==> src/rtl/scan_decoder_pkg.sv <==
// Shared definitions for the scan decoder.
// Contents:
//   MAX_SEL_W / MAX_Y - widest supported select and decoded-output widths
//   state_e           - FSM state encoding
//   onehot_n()        - active-low one-hot vector with only bit i low
package scan_decoder_pkg;

    localparam int unsigned MAX_SEL_W = 5;
    localparam int unsigned MAX_Y     = 2 ** MAX_SEL_W;

    typedef enum logic [1:0] {
        StIdle,
        StDirect,
        StScan
    } state_e;

    // Returns a MAX_Y-wide vector; callers keep only the low 2**SEL_W bits.
    function automatic logic [MAX_Y-1:0] onehot_n(input logic [MAX_SEL_W-1:0] i);
        logic [MAX_Y-1:0] v;
        v    = '1;
        v[i] = 1'b0;
        return v;
    endfunction

endpackage

==> src/rtl/scan_decoder_if.sv <==
// Bus bundle for scan_decoder.
// Signals:
//   G, G2A, G2B - enables (active-high, active-low, active-low)
//   mode        - 0 = direct decode of sel, 1 = auto-scan
//   sel         - direct-mode select index
//   Y           - registered active-low decoded lines
//   idx         - registered index currently driven low on Y
//   wrap        - one-cycle pulse when the scan index wraps to 0
// Modports: master drives the controls, slave is the decoder.
interface scan_decoder_if #(
    parameter int unsigned SEL_W = 3
);
    logic                  G;
    logic                  G2A;
    logic                  G2B;
    logic                  mode;
    logic [SEL_W-1:0]      sel;
    logic [2**SEL_W-1:0]   Y;
    logic [SEL_W-1:0]      idx;
    logic                  wrap;

    modport master (
        output G, G2A, G2B, mode, sel,
        input  Y, idx, wrap
    );

    modport slave (
        input  G, G2A, G2B, mode, sel,
        output Y, idx, wrap
    );

endinterface

==> src/rtl/scan_decoder_prescaler.sv <==
// Scan-step prescaler: counts 0..SCAN_DIV-1 while enabled.
// Ports:
//   clk, rst_n - clock and synchronous active-low reset
//   en_i       - count enable
//   clr_i      - synchronous clear (wins over en_i)
//   tc_o       - high while the count sits at SCAN_DIV-1
module scan_prescaler #(
    parameter int unsigned SCAN_DIV = 4
) (
    input  logic clk,
    input  logic rst_n,
    input  logic en_i,
    input  logic clr_i,
    output logic tc_o
);
    // Keep at least one bit so SCAN_DIV = 1 still elaborates.
    localparam int unsigned CNT_W = (SCAN_DIV > 1) ? $clog2(SCAN_DIV) : 1;
    localparam logic [CNT_W-1:0] LAST = CNT_W'(SCAN_DIV - 1);

    logic [CNT_W-1:0] cnt_q, cnt_d;

    assign tc_o = (cnt_q == LAST);

    always_comb begin
        cnt_d = cnt_q;
        if (clr_i) begin
            cnt_d = '0;
        end else if (en_i) begin
            cnt_d = tc_o ? '0 : cnt_q + 1'b1;
        end
    end

    always_ff @(posedge clk) begin
        if (!rst_n) begin
            cnt_q <= '0;
        end else begin
            cnt_q <= cnt_d;
        end
    end

endmodule

==> src/rtl/scan_decoder.sv <==
// Registered 1-of-2**SEL_W active-low decoder with direct and auto-scan modes.
// Ports:
//   clk, rst_n - clock and synchronous active-low reset
//   bus        - scan_decoder_if slave (enables, mode, sel in; Y, idx, wrap out)
// Scan mode steps idx every SCAN_DIV cycles; dropping the enable out of scan
// freezes idx and prescaler, and re-enabling scan resumes from that point.
module scan_decoder
    import scan_decoder_pkg::*;
#(
    parameter int unsigned SEL_W    = 3,
    parameter int unsigned SCAN_DIV = 4
) (
    input  logic         clk,
    input  logic         rst_n,
    scan_decoder_if.slave bus
);
    localparam int unsigned      NUM_Y   = 2 ** SEL_W;
    localparam logic [SEL_W-1:0] IDX_MAX = '1;

    if (SEL_W < 1 || SEL_W > MAX_SEL_W) begin : g_bad_sel_w
        $error("scan_decoder: SEL_W must be in 1..5");
    end
    if (SCAN_DIV < 1) begin : g_bad_scan_div
        $error("scan_decoder: SCAN_DIV must be >= 1");
    end

    state_e           state_q, state_d;
    logic [NUM_Y-1:0] y_q, y_d;
    logic [SEL_W-1:0] idx_q, idx_d;
    logic             wrap_q, wrap_d;
    logic             resume_q, resume_d;  // idle was entered from scan
    logic             en;
    logic             pre_en, pre_clr, pre_tc;
    logic [MAX_Y-1:0] y_full;

    scan_prescaler #(
        .SCAN_DIV (SCAN_DIV)
    ) u_prescaler (
        .clk   (clk),
        .rst_n (rst_n),
        .en_i  (pre_en),
        .clr_i (pre_clr),
        .tc_o  (pre_tc)
    );

    always_comb begin
        en = bus.G & ~bus.G2A & ~bus.G2B;

        if (!en) begin
            state_d = StIdle;
        end else if (bus.mode) begin
            state_d = StScan;
        end else begin
            state_d = StDirect;
        end

        idx_d    = idx_q;
        wrap_d   = 1'b0;
        resume_d = resume_q;
        pre_en   = 1'b0;
        pre_clr  = 1'b0;
        y_full   = '1;

        unique case (state_d)
            StIdle: begin
                if (state_q == StScan) begin
                    resume_d = 1'b1;
                end
            end
            StDirect: begin
                idx_d    = bus.sel;
                resume_d = 1'b0;
                pre_clr  = 1'b1;
                y_full   = onehot_n(MAX_SEL_W'(idx_d));
            end
            StScan: begin
                resume_d = 1'b0;
                // Only scan-to-scan edges advance; the entry edge either
                // restarts from 0 or holds the frozen position.
                if (state_q == StScan) begin
                    pre_en = 1'b1;
                    if (pre_tc) begin
                        idx_d  = idx_q + 1'b1;
                        wrap_d = (idx_q == IDX_MAX);
                    end
                end else if (!resume_q) begin
                    idx_d   = '0;
                    pre_clr = 1'b1;
                end
                y_full = onehot_n(MAX_SEL_W'(idx_d));
            end
            default: begin
                y_full = '1;
            end
        endcase

        y_d = y_full[NUM_Y-1:0];
    end

    always_ff @(posedge clk) begin
        if (!rst_n) begin
            state_q  <= StIdle;
            y_q      <= '1;
            idx_q    <= '0;
            wrap_q   <= 1'b0;
            resume_q <= 1'b0;
        end else begin
            state_q  <= state_d;
            y_q      <= y_d;
            idx_q    <= idx_d;
            wrap_q   <= wrap_d;
            resume_q <= resume_d;
        end
    end

    assign bus.Y    = y_q;
    assign bus.idx  = idx_q;
    assign bus.wrap = wrap_q;

endmodule

==> src/flat_wrapper.sv <==
// flat-port wrapper written by rule: the top's interface ports become plain ports
module scan_decoder_flat import scan_decoder_pkg::*;
#(
    parameter int unsigned SEL_W    = 3,
    parameter int unsigned SCAN_DIV = 4
)
  (clk, rst_n, bus_G, bus_G2A, bus_G2B, bus_mode, bus_sel, bus_Y, bus_idx, bus_wrap);
  scan_decoder_if #(.SEL_W(SEL_W)) bus_i ();
  input  logic clk;
  input  logic rst_n;
  input wire logic [$bits(bus_i.G)-1:0] bus_G;
  input wire logic [$bits(bus_i.G2A)-1:0] bus_G2A;
  input wire logic [$bits(bus_i.G2B)-1:0] bus_G2B;
  input wire logic [$bits(bus_i.mode)-1:0] bus_mode;
  input wire logic [$bits(bus_i.sel)-1:0] bus_sel;
  output wire logic [$bits(bus_i.Y)-1:0] bus_Y;
  output wire logic [$bits(bus_i.idx)-1:0] bus_idx;
  output wire logic [$bits(bus_i.wrap)-1:0] bus_wrap;
  assign bus_i.G = bus_G;
  assign bus_i.G2A = bus_G2A;
  assign bus_i.G2B = bus_G2B;
  assign bus_i.mode = bus_mode;
  assign bus_i.sel = bus_sel;
  assign bus_Y = bus_i.Y;
  assign bus_idx = bus_i.idx;
  assign bus_wrap = bus_i.wrap;
  scan_decoder #(.SEL_W(SEL_W), .SCAN_DIV(SCAN_DIV)) u_core (.clk(clk), .rst_n(rst_n), .bus(bus_i));
endmodule
==> config.mk <==
export PLATFORM = asap7
export DESIGN_NAME = scan_decoder_flat
export DESIGN_NICKNAME = d
export VERILOG_FILES = /design/src/rtl/scan_decoder_pkg.sv /design/src/rtl/scan_decoder_if.sv /design/src/rtl/scan_decoder_prescaler.sv /design/src/rtl/scan_decoder.sv /design/src/flat_wrapper.sv
export SDC_FILE = /design/constraint.sdc
export NUM_CORES = 1
export LEC_CHECK = 0
export BUFFER_PORTS_ARGS = -buffer_cell BUFx2_ASAP7_75t_R
export CAP_MARGIN = 30
export CORE_MARGIN = 1
export CORE_UTILIZATION = 55
export CORNER = BC
export DETAILED_ROUTE_END_ITERATION = 8
export PLACE_DENSITY = 0.8
export SLEW_MARGIN = 20
export SYNTH_ARGS = -nofsm -noshare
export SYNTH_HDL_FRONTEND = slang
export SYNTH_SLANG_ARGS = --single-unit
==> constraint.sdc <==
# times in ps, capacitances in fF
create_clock -name clk -period 505 [get_ports clk]
set_input_delay 50.5 -clock clk [delete_from_list [all_inputs] [get_ports clk]]
set_output_delay 50.5 -clock clk [all_outputs]
set_load 2 [all_outputs]
# After elaboration in Yosys (flattened, before gate mapping)
# Cells that the tools add are included.
[totals]
reg_bits = 17
out_inout_bits = 12
wordCells = 54
[classes]
addsub = 2
magnitude_cmp = 4
eq_ne = 6
mux = 20
n_bitwise = 7
reduce_logical = 9
[op_table]
columns = ["op", "n"]
rows = [
  ["$not 8->8", 2],
  ["$pmux 8 s2", 1],
  ["$lt 3x6->1 const B", 2],
  ["$mux 3", 4],
  ["$mux 1", 7],
  ["$demux 1 s3", 2],
  ["$eq 2x2->1 const B", 3],
  ["$ge 3x1->1 const B", 2],
  ["$mux 2", 3],
  ["$pmux 3 s2", 1],
  ["$pmux 1 s2", 2],
  ["$reduce_and 4->1", 1],
  ["$reduce_bool 2->1", 2],
  ["$reduce_or 2->1", 2],
  ["$add 3x1->3 const B", 1],
  ["$eq 3x3->1 const B", 1],
  ["$not 1->1", 3],
  ["$add 2x1->2 const B", 1],
  ["$and 1x1->1", 2],
  ["$eq 2x1->1 const B", 1],
  ["$logic_and 1x1->1", 2],
  ["$logic_not 2->1", 1],
  ["$ne 2x1->1 const B", 1],
  ["$reduce_and 2->1", 1],
]

# Logic depth before layout (Yosys ltp)
# Gate-level depths: netlist of run 1.
[depth]
ltp_word = 12
ltp_mapped = 6

# Hierarchy
# Synthesis of run 1 repeated with hierarchy kept, for this count alone.
[unflattened]
cells_unflattened = 118
hier_area_um2 = 14.216
[modules_own_cells]
columns = ["module", "n_inst", "cells_each", "area_per_inst_um2", "seq_area_each_um2"]
rows = [
  ["scan_decoder", 1, 108, 12.860, 4.374],
  ["scan_prescaler", 1, 10, 1.356, 0.583],
]

# Worst setup path before layout of run 1
# No wires, ideal clock.
[synth_timing]
path_type = "input to register"
startpoint = "input bus_G"
endpoint = "register u_core.u_prescaler.cnt_q[1]"
setup_ps = 15.0
t_arrival_ps = 172.0
required_ps = 490.0
slack_ps = 318.0
stages = 6
n_path_buf = 1
path_cell_list = "INVx1 -> OR4x1 -> BUFx3 -> OR4x1 -> XOR2x2 -> AND2x2"
[synth_via]
elab_chain_cells = 6
elab_cells_between_ends = 8
[synth_lines]
columns = ["element", "line_no", "text"]
rows = [
  ["from (decl)", "flat_wrapper.sv:11", "input wire logic [$bits(bus_i.G)-1:0] bus_G;"],
  ["$and 1x1->1 * (2 in series)", "scan_decoder.sv:47", "en = bus.G & ~bus.G2A & ~bus.G2B;"],
  ["$mux 2 *", "scan_decoder.sv:49", "if (!en) begin"],
  ["$eq 2x2->1 / $eq 2x1->1 (equally long branches)", "scan_decoder.sv:64", "unique case (state_d)"],
  ["$pmux 1 s2", "scan_decoder.sv:64", ""],
  ["$reduce_or 2->1 (no line)", "n/a", ""],
  ["to (signal assigned)", "scan_decoder_prescaler.sv:37", "cnt_q <= cnt_d;"],
  ["to (decl)", "scan_decoder_prescaler.sv:20", "logic [CNT_W-1:0] cnt_q, cnt_d;"],
]
# Mark *: on every way between the ends. The rest lies on a longest branch, timed or not.
# A chain may end at the register's enable or synchronous reset.

# Final worst setup path of run 1
[layout_timing]
startpoint = "input bus_mode"
endpoint = "register u_core.u_prescaler.cnt_q[1]"
[layout_via]
elab_chain_cells = 5
elab_cells_between_ends = 7
[layout_lines]
columns = ["element", "line_no", "text"]
rows = [
  ["from (decl)", "flat_wrapper.sv:14", "input wire logic [$bits(bus_i.mode)-1:0] bus_mode;"],
  ["$mux 2 *", "scan_decoder.sv:51", "end else if (bus.mode) begin"],
  ["$mux 2 *", "scan_decoder.sv:49", ""],
  ["$eq 2x2->1 / $eq 2x1->1 (equally long branches)", "scan_decoder.sv:64", ""],
  ["$pmux 1 s2", "scan_decoder.sv:64", ""],
  ["$reduce_or 2->1 (no line)", "n/a", ""],
]
# Marks and branches as above.

==> flow_metrics.tcl, run 1 <==
set metrics [dict create \
    synthesis.area_um2 14.3 \
    layout-drive-gt1-share 0.358 \
    holdPathEnd "u_core.resume_q" \
    initial_core_util 0.581 \
    via_per_inst 6.47 \
    worstPathRequired_ps 532 \
    hold_class "primary input to register" \
    cp_max_fo 13 \
    fp.dieArea_um2 50.5 \
    place_area_um2 16.4 \
    final_max_slew_viol_count 0 \
    wirelength_um 258 \
    status "complete, no violations" \
    fmax_mhz 5230 \
    crit_path_start_kind "primary input" \
    dr.first_iter.drc_count 9 \
    hold_viol_final 0 \
    clock_latency_ps 33 \
    tightest_slew_ps 54.1 \
    antenna_cells 0 \
    slew_headroom 0.831 \
    critical_path_class "primary input to register" \
    area_growth_syn_to_layout_pct 16.4 \
    power_frac_seq 0.564 \
    vdd_drop_max_v 0.00282 \
    p_comb_frac 0.152 \
    final.setup.tns_ps 0 \
    overflow 0 \
    cts_buffers 3 \
    synth_cell_type_count 29 \
    fp.dieW_um 7.10 \
    place_congestion 0.500 \
    holdBufCountCts 0 \
    swShare 0.270 \
    port_buffers 20 \
    layout_min_cycle_time_ps 191 \
    timing.rr.start "u_core.bus.idx[0]" \
    syn_inst 118 \
    vias 1119 \
    finClkSkew_ps 3.32 \
    cap_violations 0 \
    p_int_mw 0.0682 \
    setup_viol 0 \
    cts_resized 0 \
    die_y_um 7.10 \
    clockBufferDepth 2 \
    route.antenna.remaining_nets 0 \
    utilization 0.676 \
    period_share 0.379 \
    drt-pass1-iter-count 2 \
    syn_nets 127 \
    clk_pin_slew_ps 23 \
    min-delay-start "rst_n" \
    grt_pass1_wl_um 453 \
    startpoint "bus_mode" \
    ys_seq_elements 17 \
    ys_warn_count 1 \
    whs_path_depth 2 \
    cts_root_buffer "BUFx2" \
    arrival_ps 218 \
    r2r_slack_ps 323 \
    fin_nets 147 \
    htree_levels 1 \
    reg2reg_to "u_core.bus.Y[1]" \
    core.rowCount 18 \
    postSynthAreaPerCell_um2 0.121 \
    clock_sinks 17 \
    wl_per_cell_um 1.49 \
    final_cell_area_um2 16.7 \
    grt_pass1_vias 1046 \
    p_sw_mw 0.0252 \
    clock_power_share 0.283 \
    power_mw 0.0934 \
    drc 0 \
    grt_max_degree 14 \
    grt_usage 0.0688 \
    rsz0062_at_grt "no" \
    cts_tree "built" \
    endpoint_kind "register" \
    power.density_mw_per_mm2 5600 \
    io_pins 21 \
    ys_seq_area_frac 0.346 \
    whs_ps 34.5 \
    core_um2 24.7 \
    cts_setup_buffers 0 \
    dpl.hpwl_um 200 \
    p_leak_nw 9.99 \
    r2r_cells 5 \
]
## cell type report
cell class / instances / area (um^2)
fill: 134 / 7.99
multi-input combinational: 76 / 7.98
sequential: 17 / 4.96
timing repair buffer: 20 / 1.46
tap: 36 / 1.05
inverter: 20 / 0.948
clock buffer: 4 / 0.292
## metrics by stage
stage / cells / setup slack (ps)
final: 173 / 314
after CTS: 173 / 316
after floorplan: 118 / 318
after detailed placement: 169 / 274
after global placement: 169 / 277
after global routing: 173 / 312
## cell usage in the layout, fill, tap and decap left out, drive strengths merged
cell type	instances
BUF	24
AO32	1
OA21	6
OA211	2
AO21	2
NOR3	1
AOI21	4
OR4	9
OAI21	1
AND3	15
NAND2	5
NOR2	4
AND4	3
AND2	4
AND5	1
XOR2	1
AOI211	3
INV	20
AOI22	1
OR3	13
DFFHQN	17
## power by group through the flow
| stage | Sequential [mW] | Combinational [mW] | Clock [mW] |
|---|---|---|---|
| finish | 0.0527 | 0.0142 | 0.0265 |
| global route | 0.0528 | 0.0149 | 0.0284 |
| CTS | 0.0527 | 0.0142 | 0.0269 |
| detailed placement | 0.0548 | 0.0142 | 0 |
| global placement | 0.0548 | 0.0142 | 0 |
| floorplan | 0.0545 | 0.0112 | 0 |
## metal layers
layer / track usage / up-vias / wire, um
M1: - / 450 / -
M2: 0.150 / 586 / 92
M3: 0.139 / 69 / 130
M4: 0.0284 / 14 / 27
M5: 0.0179 / 0 / 7
M6: 0 / 0 / 0
M7: 0 / - / 0
## cells in the mapped netlist (all sizes together)
cell type   n  area [um^2]
AOI21       4        0.467
AND2        4        0.350
NOR3        1        0.160
AO21        2        0.175
AOI22       1        0.146
AND4        3        0.321
BUF         5        0.452
OAI21       1        0.117
INV        20        0.948
AO32        1        0.117
AOI211      3        0.525
OR3        13         1.18
AND5        1        0.292
DFFHQN     17         4.96
OR4         9        0.962
OA211       2        0.233
NAND2       5        0.496
XOR2        1        0.160
AND3       15         1.31
OA21        6        0.612
NOR2        4        0.350
## registers in the layout, indices dropped and copies added, names as in the netlist
name / cells
u_core.state_q: 2
u_core.bus.wrap: 1
u_core.bus.Y: 8
u_core.u_prescaler.cnt_q: 2
u_core.bus.idx: 3
u_core.resume_q: 1
## cells by family after synthesis
kind of cell | share of synthesized area
AND/OR/NAND/NOR | 0.378
flip-flops | 0.346
XOR/XNOR | 0.0112
buffers and inverters | 0.0977
AO/OA/AOI/OAI | 0.167
## worst max-delay path by stage
stage	to	slack (ps)	depth (start not counted)
CTS	u_core.u_prescaler.cnt_q[1]	316	6
global route	u_core.u_prescaler.cnt_q[1]	312	6
floorplan	u_core.u_prescaler.cnt_q[1]	318	6
global placement	u_core.u_prescaler.cnt_q[1]	277	6
finish	u_core.u_prescaler.cnt_q[1]	314	6
detailed placement	u_core.u_prescaler.cnt_q[1]	274	6
## worst max-delay path: stages
cell	delay, ps
BUFx2	26
INVx3	16
OR4x1	46
OR4x1	35
XOR2x2	26
AND2x2	14
No activity file was read; power rests on OpenSTA's default activity.
==> run 2: changes to the inputs <==
==> constraint.sdc (replaced) <==
# times in ps, capacitances in fF
create_clock -name clk -period 180 [get_ports clk]
set_input_delay 18 -clock clk [delete_from_list [all_inputs] [get_ports clk]]
set_output_delay 18 -clock clk [all_outputs]
set_load 2 [all_outputs]
==> run 2 against run 1 <==
Die area is the same. Cell count up 2.9%. Largest power group unchanged. Count of clock-buffer cells in the layout did not move. Sequential share of layout area shrank 1.0 points. Non-clock buffer count grew 5. Critical path type is now register to register. Combinational power grew to 3.1 times the previous value. Global-route usage grew 0.10 points. Highest routed layer unchanged. Worst setup slack worse by 310 ps. Clock power increased to 4.1 times the previous value. Clock skew is 0.66 ps lower. Power rose to 3.2 times the previous value. First-iteration DRC count increased to 4.1 times the previous value. Largest cell class unchanged.
==> flow_metrics.tcl, run 2 (synthesis gave the netlist of run 1 again) <==
set metrics [dict create \
    dpl.hpwl_um 213 \
    fp.dieArea_um2 50.5 \
    grt_usage 0.0698 \
    whs_ps 2.57 \
    fp.dieW_um 7.10 \
    fin_nets 152 \
    dr.first_iter.drc_count 37 \
    slew_headroom 0.863 \
    area_growth_syn_to_layout_pct 20.6 \
    period_share 0.960 \
    stdcell_count 178 \
    place_area_um2 16.8 \
    clk_pin_slew_ps 24 \
    core.rowCount 18 \
    cts_tree "built" \
    via_per_inst 6.21 \
    m2_usage 0.143 \
    overflow 0 \
    wirelength_um 272 \
    cap_violations 0 \
    power.density_mw_per_mm2 17300 \
    port_buffers 20 \
    layout_commonest_cell "BUFx2" \
    fmax_mhz 5790 \
    tightest_slew_ps 43.9 \
    hold_viol_final 0 \
    initial_core_util 0.581 \
    hold_class "primary input to register" \
    final_cell_area_um2 17.3 \
    arrival_ps 199 \
    htree_levels 1 \
    layout-drive-gt1-share 0.380 \
    m4_usage 0.0275 \
    die_y_um 7.10 \
    cts_root_buffer "BUFx2" \
    busiest_layer "M3" \
    final.setup.tns_ps 0 \
    final_cell_mix "BUFx2, INVx1, DFFHQNx1" \
    setup_viol 0 \
    antenna_cells 0 \
    dp_cells 174 \
    drc 0 \
    clock_latency_ps 33 \
    io_pins 21 \
    vdd_drop_max_v 0.0123 \
    cp_max_fo 5 \
    cts_buffers 3 \
    core_um2 24.7 \
    status "complete, no violations" \
    crit_path_start_kind "register" \
    p_leak_nw 10.7 \
    holdBufCountCts 0 \
    drt-pass1-iter-count 4 \
    final_max_slew_viol_count 0 \
    largest_reg_flops 8 \
    clock_sinks 17 \
    fillCellCount 148 \
    endpoint_kind "register" \
    grt_pass1_wl_um 447 \
    layout_min_cycle_time_ps 173 \
    wl_per_cell_um 1.53 \
    cts_resized 0 \
    route.antenna.remaining_nets 0 \
    clockBufferDepth 2 \
    grtUsagem3 0.148 \
    worstPathRequired_ps 206 \
    vias 1106 \
    finClkSkew_ps 2.66 \
    grt_max_degree 13 \
    grt_pass1_vias 1048 \
    cts_setup_buffers 0 \
    critical_path_class "register to register" \
    rsz0062_at_grt "no" \
    place_congestion 0.499 \
]
run 2: cell count changes in the layout (fill, tap and decap cells not counted), sizes merged:
cell,change
BUF,+5
run 2: critical path, cell delays in order (launching register included):
cell      delay, ps
DFFHQNx1         51
OR3x1            27
OR3x2            33
AOI22x1          12
AND4x1           26
OR4x2            15
run 2: layout make-up:
cell class                 instances  area [um^2]  area share
inverter                          20        0.948      0.0549
tap                               36         1.05      0.0608
clock buffer                       4        0.452      0.0262
sequential                        17         4.96       0.287
timing repair buffer              25         1.90       0.110
multi-input combinational         76         7.98       0.462
run 2: path summary, 6_finish.rpt:
| kind | cells past startpoint | from | slack [ps] | end |
|---|---|---|---|---|
| worst max-delay path | 5 | u_core.u_prescaler.cnt_q[0] | 7 | u_core.bus.Y[1] |
| worst min-delay path | 2 | rst_n | 3 | u_core.resume_q |
| worst max register to register | 5 | u_core.u_prescaler.cnt_q[0] | 7 | u_core.bus.Y[1] |
| worst min register to register | 2 | u_core.u_prescaler.cnt_q[0] | 53 | u_core.u_prescaler.cnt_q[0] |
run 2: stage by stage:
step,util,power (mW),setup slack [ps]
2_1_floorplan,-,0.184,10.5
3_3_place_gp,0.682,0.196,8.21
3_5_place_dp,0.682,0.196,6.40
4_1_cts,0.700,0.299,7.28
5_1_grt,0.700,0.306,3.75
6_report,0.700,0.298,7.27
run 2: metal layers:
| metal | wire length, um | part of all wire |
|---|---|---|
| M7 | 0 | 0 |
| M6 | 0 | 0 |
| M5 | 10 | 0.037 |
| M4 | 25 | 0.092 |
| M3 | 142 | 0.52 |
| M2 | 93 | 0.34 |
run 2: power breakdown:
part | leakage, nW | total (mW) | internal, mW | switching, mW
sequential | 2.49 | 0.147 | 0.145 | 0.00181
combinational | 7.88 | 0.0440 | 0.0189 | 0.0251
clock | 0.359 | 0.108 | 0.0600 | 0.0477
==> run 3: changes to the inputs <==
--- a/config.mk
+++ b/config.mk
@@ -11,6 +11,7 @@
 export CORE_UTILIZATION = 55
 export CORNER = BC
 export DETAILED_ROUTE_END_ITERATION = 8
+export MAX_ROUTING_LAYER = M5
 export PLACE_DENSITY = 0.8
 export SLEW_MARGIN = 20
 export SYNTH_ARGS = -nofsm -noshare
==> run 3 against run 2 <==
Register-to-register slack barely moved. First-iteration DRC count increased by 16%. Sequential share of layout area unchanged. Clock power about the same. Count of clock-buffer cells in the layout stayed put. Global-route usage grew 2.1 points. Critical path type unchanged. Critical endpoint unchanged. Largest power group unchanged.
==> flow_metrics.tcl, run 3 (synthesis gave the netlist of run 1 again) <==
set metrics [dict create \
    worstPathRequired_ps 207 \
    initial_core_util 0.581 \
    cts_root_buffer "BUFx2" \
    power.density_mw_per_mm2 17300 \
    final_cell_mix "BUFx2, INVx1, DFFHQNx1" \
    setup_viol 0 \
    finClkSkew_ps 2.36 \
    place_ws_ps 6.63 \
    wl_per_cell_um 1.51 \
    slew_headroom 0.860 \
    route.antenna.remaining_nets 0 \
    dp_cells 174 \
    wirelength_um 269 \
    status "complete, no violations" \
    crit_path_start_kind "register" \
    hold_class "primary input to register" \
    fmax_mhz 5810 \
    overflow 0 \
    hold_viol_final 0 \
    clock_latency_ps 33 \
    final.setup.tns_ps 0 \
    layout_min_cycle_time_ps 172 \
    fp.dieW_um 7.10 \
    htree_levels 1 \
    area_growth_syn_to_layout_pct 20.6 \
    critical_path_class "register to register" \
    core_um2 24.7 \
    via_per_inst 6.19 \
    grt_usage 0.0912 \
    p_comb_frac 0.147 \
    m3_wirelength_um 139 \
    drt-pass1-iter-count 3 \
    period_share 0.956 \
    tightest_slew_ps 44.9 \
    drc 0 \
    fp.dieArea_um2 50.5 \
    final_max_slew_viol_count 0 \
    core.rowCount 18 \
    vias 1102 \
    vdd_drop_max_v 0.0123 \
    cts_buffers 3 \
    arrival_ps 199 \
    m4_length_um 24 \
    clock_sinks 17 \
    rsz0062_at_grt "no" \
    grt_pass1_vias 1085 \
    place_congestion 0.554 \
    p_sw_mw 0.0753 \
    endpoint_kind "register" \
    m2_length_um 95 \
    stdcell_count 178 \
    swShare 0.252 \
    largest_reg_flops 8 \
    cts_resized 0 \
    grt_max_degree 13 \
    layout_commonest_cell "BUFx2" \
    grt_pass1_wl_um 448 \
    io_pins 21 \
    whs_ps 2.12 \
    layout-drive-gt1-share 0.380 \
    cap_violations 0 \
    cts_tree "built" \
    clock_power_share 0.362 \
    p_int_mw 0.224 \
    p_leak_nw 10.7 \
    layout_setup_ws_ps 7.90 \
    die_y_um 7.10 \
    clk_pin_slew_ps 24 \
    dr.first_iter.drc_count 43 \
    cts_setup_buffers 0 \
    port_buffers 20 \
    dpl.hpwl_um 213 \
    power_frac_seq 0.490 \
    clockBufferDepth 2 \
    antenna_cells 0 \
    fin_nets 152 \
    holdBufCountCts 0 \
    cp_max_fo 5 \
]
## run 3: cell counts in the layout (fill, tap and decap cells not counted)
Identical to the previous run, type by type.
## run 3: path summary, 6_finish.rpt
check,start,end,slack (ps),depth (start not counted)
max,u_core.u_prescaler.cnt_q[0],u_core.bus.Y[1],8,5
min,rst_n,u_core.resume_q,2,2
max reg2reg,u_core.u_prescaler.cnt_q[0],u_core.bus.Y[1],8,5
min reg2reg,u_core.bus.idx[2],u_core.bus.wrap,54,2
## run 3: power groups by stage
| stage | logic, mW | clock network, mW | registers (mW) |
|---|---|---|---|
| 2_1_floorplan | 0.0314 | 0 | 0.153 |
| 3_3_place_gp | 0.0434 | 0 | 0.152 |
| 3_5_place_dp | 0.0439 | 0 | 0.152 |
| 4_1_cts | 0.0440 | 0.108 | 0.147 |
| 5_1_grt | 0.0458 | 0.112 | 0.147 |
| 6_report | 0.0441 | 0.108 | 0.147 |
## run 3: metal layers
layer | track usage | vias to the layer above | share of wire
M3 | 0.149 | 68 | 0.52
M1 | - | 460 | -
M2 | 0.141 | 560 | 0.35
M5 | 0.0256 | 0 | 0.037
M7 | - | - | 0
M6 | - | 0 | 0
M4 | 0.0242 | 14 | 0.089
## run 3: worst max-delay path, stage by stage, from the launching register on
cell	delay, ps
DFFHQNx1	51
OR3x1	27
OR3x2	33
AOI22x1	12
AND4x1	26
OR4x2	15
## run 3: stage by stage
step	area, um^2	power, mW	utilization
after detailed placement	16.8	0.196	0.682
after global placement	16.8	0.196	0.682
final	17.3	0.299	0.700
after global routing	17.3	0.305	0.700
after CTS	17.3	0.299	0.700
after floorplan	14.3	0.184	-
## run 3: layout make-up
cell class,count,area [um^2]
Clock buffer,4,0.452
Multi-Input combinational cell,76,7.98
Inverter,20,0.948
Timing Repair Buffer,25,1.90
Sequential cell,17,4.96
Fill cell,142,7.39
Tap cell,36,1.05
